## src/rtl/clb_pkg.sv

```systemverilog
// Shared types and field widths for the clb_cluster configurable logic block.
package clb_pkg;

  localparam int SIGNAL_TYPE_W  = 2;
  localparam int SIGNAL_INDEX_W = 8;
  localparam int SRC_SPACE      = 2 ** SIGNAL_INDEX_W;
  localparam int CNT_W          = 7;

  typedef enum logic [SIGNAL_TYPE_W-1:0] {
    NEIGHBOUR = 2'd0,
    IO        = 2'd1,
    FEEDBACK  = 2'd2,
    CONST0    = 2'd3
  } t_input_type;

  typedef enum logic [2:0] {
    UNCFG,
    READ_TYPE,
    READ_INDEX,
    READ_TT,
    READ_MODE,
    CONFIGURED,
    ERROR
  } t_clb_state;

  function automatic logic is_read_state(input t_clb_state s);
    return (s == READ_TYPE) || (s == READ_INDEX) || (s == READ_TT) || (s == READ_MODE);
  endfunction

endpackage

```

## src/rtl/axi_stream_if.sv

```systemverilog
// Minimal AXI-Stream bundle used by the tile configuration chain.
interface axi_stream_if #(
  parameter int DATA_W = 8
) ();
  logic [DATA_W-1:0] tdata;
  logic              tvalid;
  logic              tready;
  logic              tlast;

  modport master (output tdata, output tvalid, output tlast, input tready);
  modport slave  (input tdata, input tvalid, input tlast, output tready);
endinterface

```

## src/rtl/clb_lut_lane.sv

```systemverilog
// One LUT lane: config registers, per-input source mux, truth table, q register.
// Output register select exists only when CLB_OUTPUT_FF_EN is defined.
import clb_pkg::*;

module clb_lut_lane #(
  parameter int NUM_LUTS              = 2,
  parameter int LUT_WIDTH             = 4,
  parameter int NUM_NEIGHBOUR_SIGNALS = 8,
  parameter int NUM_IO_SIGNALS        = 4,
  parameter int INP_W                 = 2
) (
  input  logic                             clk,
  input  logic                             rst_n,
  input  logic                             clr,
  input  logic                             sel,
  input  logic                             type_we,
  input  logic                             idx_we,
  input  logic                             tt_we,
  input  logic                             mode_we,
  input  logic [INP_W-1:0]                 wr_inp,
  input  logic [SIGNAL_INDEX_W-1:0]        wr_val,
  input  logic [LUT_WIDTH-1:0]             tt_addr,
  input  logic                             wr_bit,
  input  logic                             run_en,
  input  logic [NUM_NEIGHBOUR_SIGNALS-1:0] neighbours,
  input  logic [NUM_IO_SIGNALS-1:0]        io,
  input  logic [NUM_LUTS-1:0]              fb,
  output logic                             q,
  output logic                             lane_out
);

  localparam int TT_BITS = 2 ** LUT_WIDTH;
  localparam logic [LUT_WIDTH-1:0][SIGNAL_TYPE_W-1:0] TYPES_RST =
    {LUT_WIDTH{SIGNAL_TYPE_W'(CONST0)}};

  logic [LUT_WIDTH-1:0][SIGNAL_TYPE_W-1:0]  type_q, type_d;
  logic [LUT_WIDTH-1:0][SIGNAL_INDEX_W-1:0] idx_q, idx_d;
  logic [TT_BITS-1:0]                       tt_q, tt_d;
  logic                                     mode_q, mode_d;
  logic                                     q_q, q_d;
  logic [LUT_WIDTH-1:0]                     lut_in;
  logic                                     f;

  // Sources zero-extended to the full index space: an out-of-range index reads 0.
  logic [SRC_SPACE-1:0] nb_ext, io_ext, fb_ext;
  assign nb_ext = SRC_SPACE'(neighbours);
  assign io_ext = SRC_SPACE'(io);
  assign fb_ext = SRC_SPACE'(fb);

  for (genvar gi = 0; gi < LUT_WIDTH; gi++) begin : g_in
    assign lut_in[gi] =
      (t_input_type'(type_q[gi]) == NEIGHBOUR) ? nb_ext[idx_q[gi]] :
      (t_input_type'(type_q[gi]) == IO)        ? io_ext[idx_q[gi]] :
      (t_input_type'(type_q[gi]) == FEEDBACK)  ? fb_ext[idx_q[gi]] : 1'b0;
  end

  assign f = tt_q[lut_in];
  assign q = q_q;

`ifdef CLB_OUTPUT_FF_EN
  assign lane_out = mode_q ? q_q : f;
`else
  logic unused_mode;
  assign unused_mode = mode_q;
  assign lane_out    = f;
`endif

  always_comb begin
    type_d = type_q;
    idx_d  = idx_q;
    tt_d   = tt_q;
    mode_d = mode_q;
    q_d    = q_q;
    if (clr) begin
      type_d = TYPES_RST;
      idx_d  = '0;
      tt_d   = '0;
      mode_d = 1'b0;
      q_d    = 1'b0;
    end else begin
      if (sel && type_we) type_d[wr_inp] = wr_val[SIGNAL_TYPE_W-1:0];
      if (sel && idx_we)  idx_d[wr_inp]  = wr_val;
      if (sel && tt_we)   tt_d[tt_addr]  = wr_bit;
      if (sel && mode_we) mode_d         = wr_bit;
      if (run_en)         q_d            = f;
    end
  end

  always_ff @(posedge clk or negedge rst_n) begin
    if (!rst_n) begin
      type_q <= TYPES_RST;
      idx_q  <= '0;
      tt_q   <= '0;
      mode_q <= 1'b0;
      q_q    <= 1'b0;
    end else begin
      type_q <= type_d;
      idx_q  <= idx_d;
      tt_q   <= tt_d;
      mode_q <= mode_d;
      q_q    <= q_d;
    end
  end

endmodule

```

## src/rtl/clb_cluster.sv

```systemverilog
// Cluster of LUT lanes loaded bit-serially from one AXI-Stream config chain.
// Optional per-lane output register: define CLB_OUTPUT_FF_EN.
import clb_pkg::*;

module clb_cluster #(
  parameter int NUM_LUTS              = 2,
  parameter int LUT_WIDTH             = 4,
  parameter int NUM_NEIGHBOUR_SIGNALS = 8,
  parameter int NUM_IO_SIGNALS        = 4
) (
  input  logic                             clk,
  input  logic                             rst_n,
  input  logic                             cfg,
  axi_stream_if.slave                      cfg_bitstream,
  input  logic                             run,
  input  logic [NUM_NEIGHBOUR_SIGNALS-1:0] run_in_neighbours,
  input  logic [NUM_IO_SIGNALS-1:0]        run_in_io,
  output logic [NUM_LUTS-1:0]              run_out,
  output logic                             cfg_done,
  output logic                             cfg_error
);

  localparam int TT_BITS   = 2 ** LUT_WIDTH;
  localparam int LANE_W    = (NUM_LUTS > 1) ? $clog2(NUM_LUTS) : 1;
  localparam int INP_W     = (LUT_WIDTH > 1) ? $clog2(LUT_WIDTH) : 1;
  localparam int FSEL_W    = $clog2(SIGNAL_INDEX_W);
  localparam int LIM_W     = SIGNAL_INDEX_W + 1;

  t_clb_state                 state_q, state_d;
  logic [CNT_W-1:0]           bit_cnt_q, bit_cnt_d;
  logic [LANE_W-1:0]          lane_q, lane_d;
  logic [INP_W-1:0]           inp_q, inp_d;
  logic [SIGNAL_INDEX_W-1:0]  field_q, field_d, field_val;
  t_input_type                cur_type_q, cur_type_d;
  logic                       cfg_error_q, cfg_error_d;

  logic beat, bit_in, tready;
  logic type_we, idx_we, tt_we, mode_we, clr;
  logic lane_end, last_bit;
  logic [NUM_LUTS-1:0] q_all, lane_out;

  logic unused_tdata;
  assign unused_tdata = ^cfg_bitstream.tdata;

  assign tready              = is_read_state(state_q);
  assign cfg_bitstream.tready = tready;
  assign beat                = tready & cfg_bitstream.tvalid;
  assign bit_in              = cfg_bitstream.tdata[0];
  assign cfg_done            = (state_q == CONFIGURED);
  assign cfg_error           = cfg_error_q;
  assign run_out             = cfg_done ? lane_out : '0;

  function automatic logic idx_out_of_range(input t_input_type t,
                                            input logic [SIGNAL_INDEX_W-1:0] idx);
    logic [LIM_W-1:0] lim;
    case (t)
      NEIGHBOUR: lim = LIM_W'(NUM_NEIGHBOUR_SIGNALS);
      IO:        lim = LIM_W'(NUM_IO_SIGNALS);
      FEEDBACK:  lim = LIM_W'(NUM_LUTS);
      default:   return 1'b0;
    endcase
    return {1'b0, idx} >= lim;
  endfunction

  always_comb begin
    state_d     = state_q;
    bit_cnt_d   = bit_cnt_q;
    lane_d      = lane_q;
    inp_d       = inp_q;
    field_d     = field_q;
    cur_type_d  = cur_type_q;
    cfg_error_d = cfg_error_q;
    type_we     = 1'b0;
    idx_we      = 1'b0;
    tt_we       = 1'b0;
    mode_we     = 1'b0;
    clr         = 1'b0;
    lane_end    = 1'b0;
    last_bit    = 1'b0;
    // Field value including the bit arriving this cycle (fields are LSB first).
    field_val                         = field_q;
    field_val[bit_cnt_q[FSEL_W-1:0]]  = bit_in;

    case (state_q)
      UNCFG, CONFIGURED, ERROR: begin
        if (cfg) begin
          clr         = (state_q != UNCFG);
          state_d     = READ_TYPE;
          bit_cnt_d   = '0;
          lane_d      = '0;
          inp_d       = '0;
          field_d     = '0;
          cfg_error_d = 1'b0;
        end
      end
      READ_TYPE: begin
        if (beat) begin
          if (bit_cnt_q == CNT_W'(SIGNAL_TYPE_W - 1)) begin
            type_we    = 1'b1;
            cur_type_d = t_input_type'(field_val[SIGNAL_TYPE_W-1:0]);
            bit_cnt_d  = '0;
            field_d    = '0;
            state_d    = READ_INDEX;
          end else begin
            bit_cnt_d = bit_cnt_q + 1'b1;
            field_d   = field_val;
          end
        end
      end
      READ_INDEX: begin
        if (beat) begin
          if (bit_cnt_q == CNT_W'(SIGNAL_INDEX_W - 1)) begin
            idx_we    = 1'b1;
            if (idx_out_of_range(cur_type_q, field_val)) cfg_error_d = 1'b1;
            bit_cnt_d = '0;
            field_d   = '0;
            if (inp_q == INP_W'(LUT_WIDTH - 1)) begin
              inp_d   = '0;
              state_d = READ_TT;
            end else begin
              inp_d   = inp_q + 1'b1;
              state_d = READ_TYPE;
            end
          end else begin
            bit_cnt_d = bit_cnt_q + 1'b1;
            field_d   = field_val;
          end
        end
      end
      READ_TT: begin
        if (beat) begin
          tt_we = 1'b1;
          if (bit_cnt_q == CNT_W'(TT_BITS - 1)) begin
            bit_cnt_d = '0;
`ifdef CLB_OUTPUT_FF_EN
            state_d   = READ_MODE;
`else
            lane_end  = 1'b1;
`endif
          end else begin
            bit_cnt_d = bit_cnt_q + 1'b1;
          end
        end
      end
`ifdef CLB_OUTPUT_FF_EN
      READ_MODE: begin
        if (beat) begin
          mode_we  = 1'b1;
          lane_end = 1'b1;
        end
      end
`endif
      default: state_d = state_q;
    endcase

    if (lane_end) begin
      if (lane_q == LANE_W'(NUM_LUTS - 1)) begin
        last_bit = 1'b1;
        state_d  = CONFIGURED;
      end else begin
        lane_d  = lane_q + 1'b1;
        state_d = READ_TYPE;
      end
    end

    // tlast must mark exactly the final bit of the whole stream.
    if (beat && (cfg_bitstream.tlast != last_bit)) begin
      state_d     = ERROR;
      cfg_error_d = 1'b1;
    end
  end

  always_ff @(posedge clk or negedge rst_n) begin
    if (!rst_n) begin
      state_q     <= UNCFG;
      bit_cnt_q   <= '0;
      lane_q      <= '0;
      inp_q       <= '0;
      field_q     <= '0;
      cur_type_q  <= CONST0;
      cfg_error_q <= 1'b0;
    end else begin
      state_q     <= state_d;
      bit_cnt_q   <= bit_cnt_d;
      lane_q      <= lane_d;
      inp_q       <= inp_d;
      field_q     <= field_d;
      cur_type_q  <= cur_type_d;
      cfg_error_q <= cfg_error_d;
    end
  end

  for (genvar gi = 0; gi < NUM_LUTS; gi++) begin : g_lane
    clb_lut_lane #(
      .NUM_LUTS              (NUM_LUTS),
      .LUT_WIDTH             (LUT_WIDTH),
      .NUM_NEIGHBOUR_SIGNALS (NUM_NEIGHBOUR_SIGNALS),
      .NUM_IO_SIGNALS        (NUM_IO_SIGNALS),
      .INP_W                 (INP_W)
    ) u_lane (
      .clk        (clk),
      .rst_n      (rst_n),
      .clr        (clr),
      .sel        (lane_q == LANE_W'(gi)),
      .type_we    (type_we),
      .idx_we     (idx_we),
      .tt_we      (tt_we),
      .mode_we    (mode_we),
      .wr_inp     (inp_q),
      .wr_val     (field_val),
      .tt_addr    (bit_cnt_q[LUT_WIDTH-1:0]),
      .wr_bit     (bit_in),
      .run_en     (run & cfg_done),
      .neighbours (run_in_neighbours),
      .io         (run_in_io),
      .fb         (q_all),
      .q          (q_all[gi]),
      .lane_out   (lane_out[gi])
    );
  end

endmodule

```

## src/flat_wrapper.sv

```systemverilog
// flat-port wrapper written by rule: the top's interface ports become plain ports
module clb_cluster_flat 
#(
  parameter int NUM_LUTS              = 2,
  parameter int LUT_WIDTH             = 4,
  parameter int NUM_NEIGHBOUR_SIGNALS = 8,
  parameter int NUM_IO_SIGNALS        = 4
)
  (clk, rst_n, cfg, run, run_in_neighbours, run_in_io, run_out, cfg_done, cfg_error, cfg_bitstream_tdata, cfg_bitstream_tvalid, cfg_bitstream_tlast, cfg_bitstream_tready);
  axi_stream_if #(.DATA_W(8)) cfg_bitstream_i ();
  input  logic clk;
  input  logic rst_n;
  input  logic cfg;
  input  logic run;
  input  logic [NUM_NEIGHBOUR_SIGNALS-1:0] run_in_neighbours;
  input  logic [NUM_IO_SIGNALS-1:0] run_in_io;
  output logic [NUM_LUTS-1:0] run_out;
  output logic cfg_done;
  output logic cfg_error;
  input wire logic [$bits(cfg_bitstream_i.tdata)-1:0] cfg_bitstream_tdata;
  input wire logic [$bits(cfg_bitstream_i.tvalid)-1:0] cfg_bitstream_tvalid;
  input wire logic [$bits(cfg_bitstream_i.tlast)-1:0] cfg_bitstream_tlast;
  output wire logic [$bits(cfg_bitstream_i.tready)-1:0] cfg_bitstream_tready;
  assign cfg_bitstream_i.tdata = cfg_bitstream_tdata;
  assign cfg_bitstream_i.tvalid = cfg_bitstream_tvalid;
  assign cfg_bitstream_i.tlast = cfg_bitstream_tlast;
  assign cfg_bitstream_tready = cfg_bitstream_i.tready;
  clb_cluster #(.NUM_LUTS(NUM_LUTS), .LUT_WIDTH(LUT_WIDTH), .NUM_NEIGHBOUR_SIGNALS(NUM_NEIGHBOUR_SIGNALS), .NUM_IO_SIGNALS(NUM_IO_SIGNALS)) u_core (.clk(clk), .rst_n(rst_n), .cfg(cfg), .cfg_bitstream(cfg_bitstream_i), .run(run), .run_in_neighbours(run_in_neighbours), .run_in_io(run_in_io), .run_out(run_out), .cfg_done(cfg_done), .cfg_error(cfg_error));
endmodule
```

## config.mk

```make
export PLATFORM = ihp-sg13g2
export DESIGN_NAME = clb_cluster_flat
export DESIGN_NICKNAME = d
export VERILOG_FILES = /design/src/rtl/clb_pkg.sv /design/src/rtl/axi_stream_if.sv /design/src/rtl/clb_lut_lane.sv /design/src/rtl/clb_cluster.sv /design/src/flat_wrapper.sv
export SDC_FILE = /design/constraint.sdc
export NUM_CORES = 1
export LEC_CHECK = 0
export ABC_AREA = 0
export BUFFER_PORTS_ARGS = -buffer_cell sg13g2_buf_2
export CAP_MARGIN = 20
export CORE_AREA = 17 17 181 184
export DETAILED_ROUTE_END_ITERATION = 8
export DIE_AREA = 0 0 198 201
export PLACE_DENSITY = 0.79
export SLEW_MARGIN = 15
export SYNTH_ARGS = -nofsm -noshare
export SYNTH_HDL_FRONTEND = slang
export SYNTH_HIERARCHICAL = 1
export SYNTH_SLANG_ARGS = --single-unit
```

## constraint.sdc

```tcl
create_clock -name clk -period 3.5 [get_ports clk]
set_clock_uncertainty 0.05 [all_clocks]
set_input_delay 0 -clock clk [delete_from_list [all_inputs] [get_ports clk]]
set_output_delay 0 -clock clk [all_outputs]
set_load 0.02 [all_outputs]
```

* Word level (Yosys, flattened, before mapping) *
Cells that the tools add are included.

storage, ports and cells
  word-level logic and storage cells = 312
  bits of input ports = 26
  bits in registers = 138
  output and inout bits = 5

cells by class
  muxes and demuxes = 175
  $lt $le $gt $ge = 17
  equal/unequal tests = 43
  add/sub/neg operators = 3
  bitwise gates (word level) = 3
  reduce and logical (&&, ||, !) cells = 44

operator list
  cell                count
  $bmux 1 s8          24
  $mux 32             4
  $mux 1              89
  $mux 8              10
  $lt 8x9->1 const B  8
  $bwmux 32           2
  $mux 16             4
  $mux 7              7
  $bwmux 16           2
  $pmux 7 s4          1
  $mux 9              3
  $pmux 9 s3          1
  $bwmux 8            3
  $mux 3              8
  $pmux 8 s3          1
  $eq 2x2->1 const B  10
  $eq 2x1->1 const B  9
  $logic_not 2->1     9
  $demux 8 s2         1
  $reduce_bool 2->1   8
  $lt 4x5->1 const B  3
  $mux 2              7
  $ne 4x2->1 const B  3
  $logic_and 1x1->1   10
  40 further kinds    58

* Depth between registers and ports, before layout *
  word-level depth = 17
  mapped depth = 11
  depth with buffers taken out = 9

* Modules after synthesis *
Netlist, hierarchy kept.

modules (own cells, without submodules)
  module                                  area an instance (um^2)  seq. area each (um^2)  cells an instance  instances
  clb_lut_lane (u_core.g_lane[0].u_lane)  6508.0                   2792.4                 423                1
  clb_lut_lane (u_core.g_lane[1].u_lane)  6363.1                   2792.4                 385                1
  clb_cluster                             2892.1                   1175.7                 202                1

* Worst setup path after synthesis *
OpenSTA, ideal clock, no wires.

  kind = register to register
  start point = register u_core.bit_cnt_q[2]
  end point = register u_core/g_lane[0].u_lane/idx_q[6] in the netlist's numbering
  data arrival time = 1.568 ns
  cell stages (with the launch flop) = 9
  library setup time = 0.126 ns
  period minus slack after synthesis = 1.745 ns
  buffers on the path = 1
  path slack = 1.755 ns
  required time = 3.324 ns
  path through = dfrbpq_1 buf_1 and3_1 nand2_1 nor3_1 nand2_1 nor3_1 nand2_1 a21oi_1

between the ends
  elaborated cells between the ends (all ways) = 15
  those cells by class = 2 x order compare; 1 x eq/ne; 9 x mux; 3 x reduce/logical

RTL lines
  item                         line                source
  start: declaration           clb_cluster.sv:30   logic [CNT_W-1:0] bit_cnt_q, bit_cnt_d;
  start signal: assignment     clb_cluster.sv:184  bit_cnt_q <= bit_cnt_d;
  $eq 7x3->1                   clb_cluster.sv:112  if (bit_cnt_q == CNT_W'(SIGNAL_INDEX_W - 1)) begin
  $mux 1                       clb_cluster.sv:112
  $mux 1                       clb_cluster.sv:111  if (beat) begin
  $mux 1                       clb_cluster.sv:84   case (state_q)
  named net u_core.idx_we      clb_cluster.sv:38   logic type_we, idx_we, tt_we, mode_we, clr;
  $logic_and 1x1->1            clb_lut_lane.sv:82  if (sel && idx_we) idx_d[wr_inp] = wr_val;
  $reduce_bool 2->1 (no line)  -
  end signal: assignment       clb_lut_lane.sv:98  idx_q <= idx_d;
  end: declaration             clb_lut_lane.sv:37  logic [LUT_WIDTH-1:0][SIGNAL_INDEX_W-1:0] idx_q, idx_d;

The timed path passes the listed nets, and every way through them passes these cells. The select of a mux whose other input is x is not followed.
A chain may end at the register's enable or synchronous reset.

* Worst setup path in the final report *
  start point = register u_core.g_lane[1].u_lane.q_q
  end point = output run_out[1]

between the ends
  cells in the longest elaborated chain, start to end = 8
  elaborated cells between the ends (all ways) = 23
  those cells by class = 23 x mux

RTL lines
  item                              line                 source
  start: declaration                clb_lut_lane.sv:40   logic q_q, q_d;
  start signal: assignment          clb_lut_lane.sv:101  q_q <= q_d;
  $bmux 1 s8                        clb_lut_lane.sv:54   (t_input_type'(type_q[gi]) == FEEDBACK) ? fb_ext[idx_q[gi]] : 1'b0;
  $mux 1 (not written as such)      clb_lut_lane.sv:54
  $mux 1                            clb_lut_lane.sv:54
  $mux 1                            clb_lut_lane.sv:53   (t_input_type'(type_q[gi]) == IO) ? io_ext[idx_q[gi]] :
  $mux 1                            clb_lut_lane.sv:52   (t_input_type'(type_q[gi]) == NEIGHBOUR) ? nb_ext[idx_q[gi]] :
  $bmux 1 s4 (*)                    clb_lut_lane.sv:57   assign f = tt_q[lut_in];
  $mux 1 (not written as such) (*)  clb_lut_lane.sv:57
  named net u_core.lane_out[1]      clb_cluster.sv:40    logic [NUM_LUTS-1:0] q_all, lane_out;
  $mux 2 (*)                        clb_cluster.sv:51    assign run_out = cfg_done ? lane_out : '0;
  end: declaration                  flat_wrapper.sv:17   output logic [NUM_LUTS-1:0] run_out;

The timed path passes the listed nets; every way through them passes the cells marked *. The select of a mux whose other input is x is not followed.

==> summary.txt <==
Cells and area
  – # nets final: 1,135
  – Ant diodes: 0
  – Ratio of cells with drive above 1 in the final layout: 7.88%
  – Commonest cells after routing, fill and taps aside: nand2_1 (185), dfrbpq_1 (138), a21oi_1 (108)
  – Area growth, synth to finish: 11.3%
  – Final std cells w/o fill: 1,117
  – Commonest non-fill, non-tap cell in the layout: nand2_1

Routing
  – Router iterations before antenna repair: 6
  – DR WL/cell: 27.0 µm
  – Initial DRC count: 602
  – Routed Antenna Nets: 0
  – Routed vias: 7,633
  – Drt drc: 0
  – DR vias/cell: 6.83
  – Drt total wl: 30,200 µm

Synth
  – Cells after synthesis: 1,009
  – Synth warnings: 6
  – Netlist Area Pre-Place: 0.0158 mm²
  – Mapped Nets: 1,035
  – Syn avg cell area: 15.6 µm²

Setup path
  – R2R setup slack: 1.16 ns
  – Critical path required time: 3.45 ns
  – Crit end category: output port
  – Type of origin of the critical path: register
  – R2r startpoint: u_core/bit_cnt_q[4]
  – CP Class: register to output port
  – Crit path to: run_out[1]
  – Crit-path max FO: 6
  – R2r endpoint: u_core/g_lane[1].u_lane/idx_q[0]
  – Crit. Startpoint: u_core/g_lane[1].u_lane/q
  – R2r worst-path depth: 7
  – CP Data Arrival Time: 2.58 ns

Floorplan
  – Die ar.: 0.0398 mm²
  – Initial Util: 59.2%
  – Tapcells: 0
  – Core area: 0.0266 mm²
  – # rows: 43
  – Total I/O pin count: 31
  – Die Height: 201 µm
  – Die X: 198 µm

Placed design
  – I/O Buffers: 23
  – Gpl congestion: 0.476
  – Placed cell count: 1,050
  – Detailed placement HPWL: 21,900 µm

Clock network
  – Clk buf depth: 3
  – Post-CTS sizing: 0
  – CTS Buf Count: 49
  – Clock Latency Late Sink: 0.37 ns
  – Clk sink count: 138
  – Setup Buffers After CTS: 0
  – # hold bufs at CTS: 8
  – CTS tree: done
  – H-tree levels: 5
  – Clk root buf: buf_8
  – Clock slew at reported path FFs: 0.03 ns

Power and ir drop
  – Leakage: 678 nW
  – Worst vdd ir: 4.23 mV
  – Tot Pwr: 5.32 mW
  – Power density cells: 303 mW/mm²

Timing
  – Final Cycle Share: 75.0%
  – Max-fanout violation count: 1
  – Setup violators final: 0
  – Slew Limit Fails: 0
  – RSZ-0062 raised after global routing: no
  – Hold Fails Final Rpt: 0
  – Max_slew headroom: 66.9%
  – Actual slew at the worst max-slew pin: 0.830 ns
  – Final min period: 2.63 ns
  – Maximum clock frequency: 381 MHz
  – Sum of negative setup slack: 0 ns

Global route
  – GRT Resource Usage Total: 10.3%
  – GRT overflow: 0
  – First-pass GRT wire length: 48,200 µm
  – Vias in the first global route: 7,388
  – Largest net degree at the start of global routing: 17
  – Antenna violations before repair: 0

Min path
  – Worst Hold Class: input port to async pin

Job
  – Maxcap violations: 0

Outcome
  – Failing checks: fanout limit
  – Outcome: complete, but fails checks
layout make-up:
cell class / count / area, µm²
sequential: 138 / 6760
clock inverter: 10 / 54.4
timing repair buffer: 120 / 985
multi-input combinational: 756 / 8000
clock buffer: 49 / 1500
fill: 1256 / 9060
inverter: 44 / 240
sequential cells by signal, summed over array words and instances (netlist names):
signal / cells
u_core/lane_q: 1
u_core/field_q: 8
u_core/cfg_error: 1
u_core/cur_type_q: 2
u_core/bit_cnt_q: 7
u_core/state_q: 3
u_core/g_lane.u_lane/idx_q: 64
u_core/g_lane.u_lane/type_q: 16
u_core/g_lane.u_lane/tt_q: 32
u_core/g_lane.u_lane/q: 2
u_core/inp_q: 2
through the flow:
stage	hold WS [ns]	setup WS, ns	cell area [µm²]	util [%]
floorplan	0.0470	1.76	15800	-
global placement	0.178	1.17	15900	59.6
detailed placement	0.183	1.17	15900	59.6
CTS	0.158	0.887	17500	65.9
global route	0.156	0.746	17500	65.9
finish	0.161	0.874	17500	65.9
critical path, stage by stage, from the launching register on:
cell and delay (ns):
dfrbpq_1 0.24, buf_1 0.20, a21oi_1 0.10, or4_1 0.17
a221oi_1 0.67, mux4_1 0.39, mux2_2 0.15, mux2_1 0.12
and2_1 0.08, buf_2 0.10
metal layers:
layer	wire length, µm	track usage, %
Metal4	1700	0.643
Metal3	12500	14.9
Metal2	16000	27.2
Metal5	24	0
how the worst min path moves through the flow:
stage	from	to	slack (ns)	cells past startpoint
final	rst_n	u_core/state_q[2]	0.16	2
after global placement	rst_n	u_core/state_q[2]	0.18	1
after detailed placement	rst_n	u_core/state_q[2]	0.18	1
after floorplan	rst_n	u_core/bit_cnt_q[0]	0.05	0
after global routing	rst_n	u_core/state_q[2]	0.16	2
after CTS	rst_n	u_core/state_q[2]	0.16	2
power breakdown:
group / total, mW / switching [mW] / internal (mW)
clock: 1.95 / 0.591 / 1.36
combinational: 1.01 / 0.643 / 0.370
sequential: 2.36 / 0.0567 / 2.30
No activity file was read; power rests on OpenSTA's default activity.
